### src/rtl/reg_dump.sv
// reg_dump: debug read-out engine for the RiSC-16 register file.
//
// On a start pulse it walks register indices 0..p_REG_FILE_SIZE-1 through one
// asynchronous read port, captures each word into a data register, and streams
// it out to a debug host over a valid/ready interface. While busy it owns the
// register-file read address, so the core must be halted during a dump.
//
// Ports:
//   i_clk, i_rst_n   clock (posedge) and asynchronous active-low reset
//   i_start          request a dump (only honoured in IDLE, and not with abort)
//   i_abort          cancel a dump in progress
//   o_rd_addr        register file read address (0 in IDLE, idx otherwise)
//   i_rd_data        asynchronous read data for o_rd_addr
//   o_valid/i_ready  output handshake
//   o_data, o_idx    captured word and its register index (0 outside SEND)
//   o_last           o_valid beat carries the final index
//   o_busy           engine is not IDLE
//   o_done           one-cycle pulse on normal completion
//
// Handshake: a beat transfers on a clock edge where o_valid and i_ready are
// both high. o_valid never depends on i_ready, and once o_valid is raised
// o_data/o_idx hold steady until the transfer (or an abort/reset) happens.

module reg_dump #(
  parameter int p_WORD_LEN      = 16,
  parameter int p_REG_ADDR_LEN  = 3,
  parameter int p_REG_FILE_SIZE = 8
) (
  input  logic                      i_clk,
  input  logic                      i_rst_n,
  input  logic                      i_start,
  input  logic                      i_abort,
  output logic [p_REG_ADDR_LEN-1:0] o_rd_addr,
  input  logic [p_WORD_LEN-1:0]     i_rd_data,
  output logic                      o_valid,
  input  logic                      i_ready,
  output logic [p_WORD_LEN-1:0]     o_data,
  output logic [p_REG_ADDR_LEN-1:0] o_idx,
  output logic                      o_last,
  output logic                      o_busy,
  output logic                      o_done
);

  typedef enum logic [1:0] {
    S_IDLE = 2'd0,
    S_LOAD = 2'd1,
    S_SEND = 2'd2,
    S_DONE = 2'd3
  } state_t;

  localparam logic [p_REG_ADDR_LEN-1:0] lp_LAST_IDX =
    p_REG_ADDR_LEN'(p_REG_FILE_SIZE - 1);

  state_t                    r_state;
  state_t                    w_state_nxt;
  logic [p_REG_ADDR_LEN-1:0] r_idx;
  logic [p_WORD_LEN-1:0]     r_data;
  logic                      w_at_last;

  assign w_at_last = (r_idx == lp_LAST_IDX);

  // State register
  always_ff @(posedge i_clk or negedge i_rst_n) begin
    if (!i_rst_n) begin
      r_state <= S_IDLE;
    end else begin
      r_state <= w_state_nxt;
    end
  end

  // Next-state logic. Abort wins over everything outside IDLE; a transfer
  // that coincides with abort is still considered taken by the host.
  always_comb begin
    w_state_nxt = r_state;
    unique case (r_state)
      S_IDLE: begin
        if (i_start && !i_abort) w_state_nxt = S_LOAD;
      end
      S_LOAD: begin
        w_state_nxt = i_abort ? S_IDLE : S_SEND;
      end
      S_SEND: begin
        if (i_abort) begin
          w_state_nxt = S_IDLE;
        end else if (i_ready) begin
          // The last index ends the walk, so idx never wraps even when the
          // register count is not a power of two.
          w_state_nxt = w_at_last ? S_DONE : S_LOAD;
        end
      end
      S_DONE: begin
        w_state_nxt = S_IDLE;
      end
      default: begin
        w_state_nxt = S_IDLE;
      end
    endcase
  end

  // Index and snapshot registers. The word is captured only in LOAD, so a
  // register write after capture never disturbs the beat being presented.
  always_ff @(posedge i_clk or negedge i_rst_n) begin
    if (!i_rst_n) begin
      r_idx  <= '0;
      r_data <= '0;
    end else begin
      if (r_state == S_IDLE && w_state_nxt == S_LOAD) begin
        r_idx <= '0;
      end else if (r_state == S_SEND && w_state_nxt == S_LOAD) begin
        r_idx <= r_idx + 1'b1;
      end
      if (r_state == S_LOAD) begin
        r_data <= i_rd_data;
      end
    end
  end

  // Outputs decoded from state and idx only.
  always_comb begin
    o_rd_addr = '0;
    o_valid   = 1'b0;
    o_data    = '0;
    o_idx     = '0;
    o_last    = 1'b0;
    o_busy    = 1'b0;
    o_done    = 1'b0;
    unique case (r_state)
      S_IDLE: begin
        o_rd_addr = '0;
      end
      S_LOAD: begin
        o_rd_addr = r_idx;
        o_busy    = 1'b1;
      end
      S_SEND: begin
        o_rd_addr = r_idx;
        o_valid   = 1'b1;
        o_data    = r_data;
        o_idx     = r_idx;
        o_last    = w_at_last;
        o_busy    = 1'b1;
      end
      S_DONE: begin
        o_rd_addr = r_idx;
        o_busy    = 1'b1;
        o_done    = 1'b1;
      end
      default: begin
        o_rd_addr = '0;
      end
    endcase
  end

endmodule

### config.mk
export PLATFORM = asap7
export DESIGN_NAME = reg_dump
export DESIGN_NICKNAME = d
export VERILOG_FILES = /design/src/rtl/reg_dump.sv
export SDC_FILE = /design/constraint.sdc
export NUM_CORES = 1
export LEC_CHECK = 0
export ABC_CLOCK_PERIOD_IN_PS = 170
export BUFFER_PORTS_ARGS = -buffer_cell BUFx2_ASAP7_75t_R
export CORE_MARGIN = 1
export CORE_UTILIZATION = 46
export CORNER = BC
export CTS_BUF_LIST = BUFx8_ASAP7_75t_R
export DETAILED_ROUTE_END_ITERATION = 12
export HOLD_SLACK_MARGIN = 12.0
export PLACE_DENSITY_LB_ADDON = 0.3
export SLEW_MARGIN = 20
export SYNTH_ARGS = -nofsm -noshare
export SYNTH_HDL_FRONTEND = slang
export SYNTH_SLANG_ARGS = --single-unit
export TNS_END_PERCENT = 1
### constraint.sdc
# times in ps, capacitances in fF
create_clock -name i_clk -period 170 [get_ports i_clk]
set_input_delay 25.5 -clock i_clk [delete_from_list [all_inputs] [get_ports i_clk]]
set_output_delay 25.5 -clock i_clk [all_outputs]
set_load 1 [all_outputs]
==> results.txt, run 1 <==
DR vias = 1,373
Skew-Pair Late Insertion Delay = 34 ps
Flop pwr share = 42.0%
flops & latches, synth = 21
die height = 7.91 um
htree depth = 1
DR WL/cell = 1.43 um
failing checks = negative setup slack
M4 WL = 37 um
switch share = 32.5%
synthesized instance count = 115
M3 WL = 181 um
Yosys cell types = 20
most frequent cells in the layout = BUFx2, NOR2x1, BUFx3
Fmax = 5490 MHz
Synth async-reset ratio = 100%
Synth Flop Type = DFFASRHQNx1
CTS tree = built
core region area = 33.1 um^2
CTS buffer count = 3
Initial Util = 48.5%
starting DRC count in detailed routing = 18
maxcap violations = 0
status = finished with violations
mean post-synth cell area = 0.140 um^2
Final min period = 182 ps
crit path launch type = flop
Yosys warning total = 1
Die X = 7.91 um
endpoints failing hold = 0
Slew HR = 78.5%
P&R area growth vs syn = 52.9%
row count = 21
combinational power share = 35.5%
nets@finish = 232
Detailed Route WL = 361 um
Clock Power Share = 22.5%
DP Worst Slack = 0.489 ps
Final Slew Violations = 0
most common cell after layout, fill and taps aside = BUFx2
first-pass GRT wire length = 572 um
final clock skew = 1.28 ps
total gr overflow = 0
Detail Route Antenna Nets = 0
DRT Pass-1 Iters = 2
cell area after technology mapping = 16.1 um^2
WL M2 = 124 um
largest net degree at the start of global routing = 29
Worst-Margin Slew = 68.7 ps
critical path type = reg -> out
Core Util, Final = 74.3%
IO Pins = 47
Leak = 13.1 nW
share of layout cells above drive strength 1 = 46.2%
highest routed layer = M5
gp weighted congestion = 0.501
GRT Util Overall = 7.26%
worst setup margin = -12.1 ps
root buf cell = BUFx8
vias per cell = 5.45
part of the cycle the worst path needs = 107%
min-delay worst type = in -> async
Die ar. = 62.5 um^2
power per cell area = 26,000 nW/um^2
critical path arrival = 157 ps
clock tree buffer depth = 2
Antenna Cells = 0
CP Max Fanout = 6
vias in the first global route = 1,369
VDD IR max = 17.9 mV
required time worst endpoint = 145 ps
Internal = 0.000430 W
drt drc = 0
CTS sink cnt = 21
P_sw = 0.000207 W
Worst-path clk slew = 12 ps
RSZ-0062 raised after global routing = true
Port Buffer Count = 46
HPWL after detailed placement = 254 um
sequential fraction of the synthesis area = 49.6%
final setup vio count = 25
CP Capture Type = primary output
-- synthesized netlist by cell type (all sizes together) (2+ instances only) --
library cell  count  area, um^2
INV              10       0.467
OR3               6       0.525
NOR2             31        2.71
OA21              4       0.408
AND2              6       0.525
AO21             16        1.43
AND4              2       0.204
AND3              5       0.437
DFFASRHQN        21        7.96
BUF               5       0.452
NAND2             5       0.496
-- stage by stage --
step	cell area, um^2	power [W]	instances	TNS, ps	hold slack, ps
after CTS	24.2	0.000631	249	-153	12.7
final	24.6	0.000638	252	-179	11.8
after detailed placement	21.7	0.000472	225	0	36.6
after global placement	21.7	0.000467	225	0	36.5
after global routing	24.6	0.000655	252	-253	13.0
after floorplan	16.9	0.000413	135	-17.3	8.60
-- critical path, cell delays in order (launching register included) --
cell,delay [ps]
DFFASRHQNx1,48
INVx2,13
NAND2x2,12
OR4x1,29
INVx1,7
BUFx3,12
-- cell type report --
| type | count | area, um^2 |
|---|---|---|
| sequential | 21 | 7.96 |
| inverter | 10 | 0.481 |
| timing repair buffer | 76 | 6.20 |
| clock inverter | 1 | 0.0583 |
| tie | 21 | 0.919 |
| clock buffer | 3 | 0.525 |
| tap | 42 | 1.22 |
| fill | 156 | 8.51 |
| multi-input combinational | 78 | 7.19 |
-- cells by family (layout without fill, tap and decap cells) --
kind of cell | after synthesis | count (layout) | share of synthesized area (%)
AOI/OAI and AO/OA | 22 | 22 | 13.3
buffers and inverters | 15 | 90 | 5.72
DFF | 21 | 21 | 49.6
other | 1 | 21 | 0.272
and+or+nand+nor | 56 | 56 | 31.2
-- power groups by stage --
stage                     Combinational, W  Sequential [W]  Clock (W)
after floorplan                   0.000140        0.000273          0
after global placement            0.000196        0.000271          0
after detailed placement          0.000200        0.000272          0
after CTS                         0.000219        0.000268   0.000144
after global routing              0.000236        0.000271   0.000148
final                             0.000227        0.000268   0.000143
-- flip-flops by register name (all words and copies together) (netlist names) --
| register | count |
|---|---|
| r_data | 16 |
| r_idx | 3 |
| r_state | 2 |
-- final timing paths --
path                                        startpoint                     end  slack [ps]  cells after the start
max in group asynchronous                      i_rst_n   r_data[1]$_DFFE_PN0P_         145                      2
worst min-delay path                           i_rst_n    r_idx[2]$_DFFE_PN0P_          12                      2
worst max-delay path              r_state[1]$_DFF_PN0_                  o_last         -12                      5
worst max register to register    r_state[1]$_DFF_PN0_    r_idx[2]$_DFFE_PN0P_        -0.8                      7
worst min register to register  r_data[15]$_DFFE_PN0P_  r_data[15]$_DFFE_PN0P_          51                      2
min in group i_clk                        i_rd_data[1]   r_data[1]$_DFFE_PN0P_          15                      3
-- per-layer routing --
metal	vias up	GRT usage (%)
M7	-	0
M6	0	0
M5	0	2.36
M4	29	2.82
M3	83	15.6
M2	724	14.6
M1	537	-
-- what timing repair did --
action / in CTS / in global routing
setup endpoints to repair: 22 / 26
gates resized for setup: 17 / 5
cloned: 0 / 1
hold endpoints to repair: 38 / 0
pin swaps: 4 / 4
hold buffers: 18 / 0
setup buffers: 2 / 2
Power figures use the tool's default switching activity.
==> run 2: changes to the inputs <==
TNS_END_PERCENT = 30   (was 1)
==> results.txt, run 2 (same netlist as run 1, synthesis figures left out) <==
most frequent cells in the layout = BUFx2, NOR2x1, BUFx3 (unchanged)
Register Area = 7.96 um^2 (unchanged)
CP Max Fanout = 6 (unchanged)
clock tree buffer depth = 2 (unchanged)
Top Registers = r_data (16), r_idx (3), r_state (2) (unchanged)
final std cells w/o fill = 252 (unchanged)
vias in the first global route = 1,369 (unchanged)
M3 WL = 179 um (was 181 um)
GR Util M3 = 15.6% (unchanged)
CP Capture Type = primary output (unchanged)
Clock Power Share = 22.3% (was 22.5%)
Final Slew Violations = 0 (unchanged)
min-delay worst type = in -> async (unchanged)
part of the cycle the worst path needs = 107% (about the same)
row count = 21 (unchanged)
RSZ-0062 raised after global routing = true (unchanged)
Internal = 0.000431 W (was 0.000430 W)
M4 usage = 2.82% (unchanged)
first-pass GRT wire length = 572 um (unchanged)
P_sw = 0.000211 W (was 0.000207 W)
Antenna Cells = 0 (unchanged)
crit path launch type = flop (unchanged)
CTS sink cnt = 21 (unchanged)
IO Pins = 47 (unchanged)
total gr overflow = 0 (unchanged)
vias per cell = 5.35 (was 5.45)
placed insts = 225 (unchanged)
final setup vio count = 25 (unchanged)
required time worst endpoint = 145 ps (about the same)
Die X = 7.91 um (unchanged)
Die ar. = 62.5 um^2 (unchanged)
VDD IR max = 17.9 mV (about the same)
CTS tree = built (unchanged)
DRT Pass-1 Iters = 2 (unchanged)
DR WL/cell = 1.43 um (unchanged)
HPWL after detailed placement = 254 um (unchanged)
largest net degree at the start of global routing = 29 (unchanged)
root buf cell = BUFx8 (unchanged)
starting DRC count in detailed routing = 13 (was 18)
nets@finish = 232 (unchanged)
Initial Util = 48.5% (unchanged)
CTS buffer count = 3 (unchanged)
power per cell area = 26,000 nW/um^2 (about the same)
die height = 7.91 um (unchanged)
status = finished with violations (unchanged)
critical path arrival = 156 ps (was 157 ps)
Leak = 13.2 nW (was 13.1 nW)
Worst-path clk slew = 12 ps (about the same)
M4 WL = 37 um (unchanged)
hold slack = 11.3 ps (was 11.8 ps)
htree depth = 1 (unchanged)
Flop pwr share = 42.2% (was 42.0%)
DR vias = 1,349 (was 1,373)
share of layout cells above drive strength 1 = 47.6% (was 46.2%)
GRT Util Overall = 7.26% (unchanged)
Filler Cell Count = 152 (was 156)
Skew-Pair Late Insertion Delay = 34 ps (about the same)
Largest register FFs = 16 (unchanged)
area of the multi-input gates = 7.36 um^2 (was 7.19 um^2)
Port Buffer Count = 46 (unchanged)
Slew HR = 79.0% (was 78.5%)
Worst-Margin Slew = 67.3 ps (was 68.7 ps)
endpoints failing hold = 0 (unchanged)
worst setup margin = -11.7 ps (was -12.1 ps)
critical path type = reg -> out (unchanged)
gp weighted congestion = 0.501 (unchanged)
P&R area growth vs syn = 54.0% (was 52.9%)
switch share = 32.9% (was 32.5%)
core region area = 33.1 um^2 (unchanged)
combinational power share = 35.5% (about the same)
GR Layer Usage M2 = 14.6% (unchanged)
Detailed Route WL = 361 um (unchanged)
Biggest register = r_data (unchanged)
failing checks = negative setup slack (unchanged)
WL M2 = 126 um (was 124 um)
most common cell after layout, fill and taps aside = BUFx2 (unchanged)
final clock skew = 1.29 ps (was 1.28 ps)
Final min period = 182 ps (about the same)
maxcap violations = 0 (unchanged)
GRT busiest layer = M3 (unchanged)
drt drc = 0 (unchanged)
Fmax = 5500 MHz (was 5490 MHz)
Detail Route Antenna Nets = 0 (unchanged)
run 2: changes by cell type in the layout (fill, tap and decap cells not counted):
cell,previous run,this run
NOR2x1,31,28
NOR2x2,0,3
run 2: metrics by stage:
stage	total power, W	util [%]	area (um^2)	setup WS (ps)	setup TNS, ps
CTS	0.000631	73.1	24.2	-10.4	-153
global placement	0.000467	65.7	21.7	7.07	0
floorplan	0.000413	-	16.9	-8.90	-17.3
finish	0.000642	74.8	24.7	-11.7	-183
detailed placement	0.000472	65.7	21.7	0.489	0
global route	0.000659	74.8	24.7	-15.3	-262
run 2: repair_timing:
| action | 4_1_cts | 5_1_grt |
|---|---|---|
| endpoints found under the hold margin | 38 | 0 |
| cloned | 0 | 1 |
| hold buffers | 18 | 0 |
| setup endpoints to repair | 22 | 26 |
| pin swaps | 4 | 4 |
| gates resized for setup | 17 | 8 |
| setup buffers | 2 | 2 |
run 2: power groups by stage:
stage / logic (W) / registers [W] / clock network, W
2_1_floorplan: 0.000140 / 0.000273 / 0
3_3_place_gp: 0.000196 / 0.000271 / 0
3_5_place_dp: 0.000200 / 0.000272 / 0
4_1_cts: 0.000219 / 0.000268 / 0.000144
5_1_grt: 0.000238 / 0.000274 / 0.000148
6_report: 0.000228 / 0.000271 / 0.000143
run 2: area by class of cell:
cell class | count | area share (%)
repair buffers | 76 | 25.1
well taps | 42 | 4.95
multi-input cells | 78 | 29.8
flip-flops and latches | 21 | 32.2
inverters | 10 | 1.95
clock inverters | 1 | 0.236
tie cells | 21 | 3.71
clock buffers | 3 | 2.12
run 2: critical path, cell delays in order (launching register included):
cell	delay (ps)
DFFASRHQNx1	48
INVx2	13
NAND2x2	12
OR4x1	29
INVx1	7
BUFx3	12
run 2: routing by layer:
layer | vias to the layer above | share of wire, %
M1 | 537 | -
M2 | 702 | 35
M3 | 81 | 50
M4 | 29 | 10
M5 | 0 | 4.7
M6 | 0 | 0
M7 | - | 0
run 2: path summary, 6_finish.rpt:
path	slack, ps	start	end	cells after the start
setup / recovery	-12	r_state[1]$_DFF_PN0_	o_last	5
hold / removal	11	i_rst_n	r_idx[2]$_DFFE_PN0P_	2
setup reg to reg	-0.7	r_state[1]$_DFF_PN0_	r_idx[2]$_DFFE_PN0P_	7
hold reg to reg	51	r_data[15]$_DFFE_PN0P_	r_data[15]$_DFFE_PN0P_	2
max in group asynchronous	145	i_rst_n	r_data[1]$_DFFE_PN0P_	2
min in group i_clk	15	i_rd_data[1]	r_data[1]$_DFFE_PN0P_	3
==> run 3: changes to the inputs <==
CORE_UTILIZATION = 45   (was 46)
==> results.txt, run 3 (same netlist as run 1, synthesis figures left out) <==
status = finished with violations (unchanged)
failing checks = negative setup slack (unchanged)
Final Slew Violations = 0 (unchanged)
placed instance area = 21.9 um^2 (was 21.7 um^2)
Fmax = 5650 MHz (was 5500 MHz)
gp weighted congestion = 0.503 (was 0.501)
RR Endpoint = r_idx[2]$_DFFE_PN0P_ (unchanged)
power per cell area = 25,600 nW/um^2 (was 26,000 nW/um^2)
Slew HR = 78.1% (was 79.0%)
Largest register FFs = 16 (unchanged)
Initial Util = 47.7% (was 48.5%)
Final min period = 177 ps (was 182 ps)
Worst-Margin Slew = 70.0 ps (was 67.3 ps)
CTS sink cnt = 21 (unchanged)
P&R area growth vs syn = 56.2% (was 54.0%)
GRT Util Overall = 7.34% (was 7.26%)
CP Capture Type = primary output (unchanged)
maxcap violations = 0 (unchanged)
vias per cell = 5.44 (was 5.35)
Critical-path top delay cell = DFFASRHQNx1 (unchanged)
min-delay worst type = in -> reg (was in -> async)
HPWL after detailed placement = 251 um (was 254 um)
M3 WL = 185 um (was 179 um)
largest net degree at the start of global routing = 29 (unchanged)
Leak = 13.8 nW (was 13.2 nW)
starting DRC count in detailed routing = 25 (was 13)
vias in the first global route = 1,420 (was 1,369)
RSZ-0062 raised after global routing = true (unchanged)
root buf cell = BUFx8 (unchanged)
DP Worst Slack = 11.0 ps (was 0.489 ps)
required time worst endpoint = 145 ps (about the same)
Top Registers = r_data (16), r_idx (3), r_state (2) (unchanged)
DR WL/cell = 1.42 um (was 1.43 um)
drt drc = 0 (unchanged)
critical path type = reg -> out (unchanged)
total gr overflow = 0 (unchanged)
worst setup margin = -6.88 ps (was -11.7 ps)
core region area = 33.7 um^2 (was 33.1 um^2)
M4 WL = 33 um (was 37 um)
placed insts = 227 (was 225)
Hold Startpoint = i_rd_data[3]
IO Pins = 47 (unchanged)
nets@finish = 234 (was 232)
CP Max Fanout = 5 (was 6)
Detail Route Antenna Nets = 0 (unchanged)
share of layout cells above drive strength 1 = 47.2% (was 47.6%)
CTS tree = built (unchanged)
Port Buffer Count = 46 (unchanged)
Worst-path clk slew = 12 ps (about the same)
most common cell after layout, fill and taps aside = BUFx2 (unchanged)
critical path cell sequence = INVx2 -> NAND2x2 -> OR4x1 -> INVx1 -> BUFx3 (unchanged)
internal reg-to-reg setup slack = -2 ps (was -0.7 ps)
DRT Pass-1 Iters = 2 (unchanged)
reg2reg start = r_state[0]$_DFF_PN0_ (was r_state[1]$_DFF_PN0_)
Biggest register = r_data (unchanged)
Die X = 7.97 um (was 7.91 um)
most frequent cells in the layout = BUFx2, BUFx3, NOR2x1 (was BUFx2, NOR2x1, BUFx3)
Detailed Route WL = 361 um (unchanged)
final instance area = 25.1 um^2 (was 24.7 um^2)
Core Util, Final = 74.5% (was 74.8%)
row count = 21 (unchanged)
DR vias = 1,383 (was 1,349)
crit path launch type = flop (unchanged)
critical path arrival = 151 ps (was 156 ps)
CTS buffer count = 3 (unchanged)
first-pass GRT wire length = 593 um (was 572 um)
part of the cycle the worst path needs = 104% (was 107%)
Antenna Cells = 0 (unchanged)
final std cells w/o fill = 254 (was 252)
die height = 7.97 um (was 7.91 um)
VDD IR max = 8.62 mV (was 17.9 mV)
Hold EP = r_data[3]$_DFFE_PN0P_
Worst Hold Depth = 3
final setup vio count = 25 (unchanged)
FF-to-FF path depth = 7 (unchanged)
htree depth = 1 (unchanged)
Max stage delay on crit path = 46 ps (was 48 ps)
final clock skew = 1.42 ps (was 1.29 ps)
clock tree buffer depth = 2 (unchanged)
WL M2 = 121 um (was 126 um)
Skew-Pair Late Insertion Delay = 34 ps (about the same)
endpoints failing hold = 0 (unchanged)
Die ar. = 63.6 um^2 (was 62.5 um^2)
[run 3: metal layers]
metal  vias to the layer above  part of all wire (%)  global-route usage [%]
M1                         541                     -                       -
M2                         716                    34                    15.1
M3                          96                    51                    15.6
M4                          30                   9.1                    2.60
M5                           0                   5.8                    2.66
M6                           0                     0                       0
M7                           -                     0                       0
[run 3: worst max-delay path by stage]
stage,startpoint,to
finish,r_state[1]$_DFF_PN0_,o_last
global route,r_state[1]$_DFF_PN0_,o_last
CTS,r_state[1]$_DFF_PN0_,o_last
detailed placement,r_state[0]$_DFF_PN0_,o_data[13]
global placement,r_state[1]$_DFF_PN0_,r_idx[2]$_DFFE_PN0P_
floorplan,r_state[1]$_DFF_PN0_,r_idx[2]$_DFFE_PN0P_
[run 3: final cells by class]
type                       instances  area (um^2)
clock buffer                       3        0.525
clock inverter                     1       0.0437
fill                             163         8.60
inverter                          10        0.481
multi-input combinational         78         7.36
sequential                        21         7.96
tap                               42         1.22
tie                               21        0.919
timing repair buffer              78         6.56
[run 3: stage by stage]
| step | power [W] | hold slack, ps | TNS [ps] |
|---|---|---|---|
| 4_1_cts | 0.000636 | 12.7 | -94.7 |
| 3_5_place_dp | 0.000474 | 36.6 | 0 |
| 6_report | 0.000641 | 15.9 | -120 |
| 5_1_grt | 0.000659 | 14.6 | -273 |
| 3_3_place_gp | 0.000470 | 36.3 | 0 |
| 2_1_floorplan | 0.000413 | 8.60 | -17.3 |
[run 3: worst max-delay path, delay by kind of cell (launching register included)]
kind                   cells  cell delay [ps]
and+or+nand+nor            2               39
buffers and inverters      3               32
DFF                        1               46
[run 3: repair_timing]
item / CTS / global route
endpoints found under the setup margin: 20 / 38
setup buffers: 4 / 0
pin swaps: 5 / 1
gates resized for setup: 32 / 5
cloned: 1 / 0
hold buffers: 18 / 1
endpoints found under the hold margin: 38 / 1
[run 3: report_power, final]
group          internal [W]  switching (W)  total, W
combinational      0.000128       0.000104  0.000232
clock             0.0000815      0.0000583  0.000140
sequential         0.000225      0.0000446  0.000269
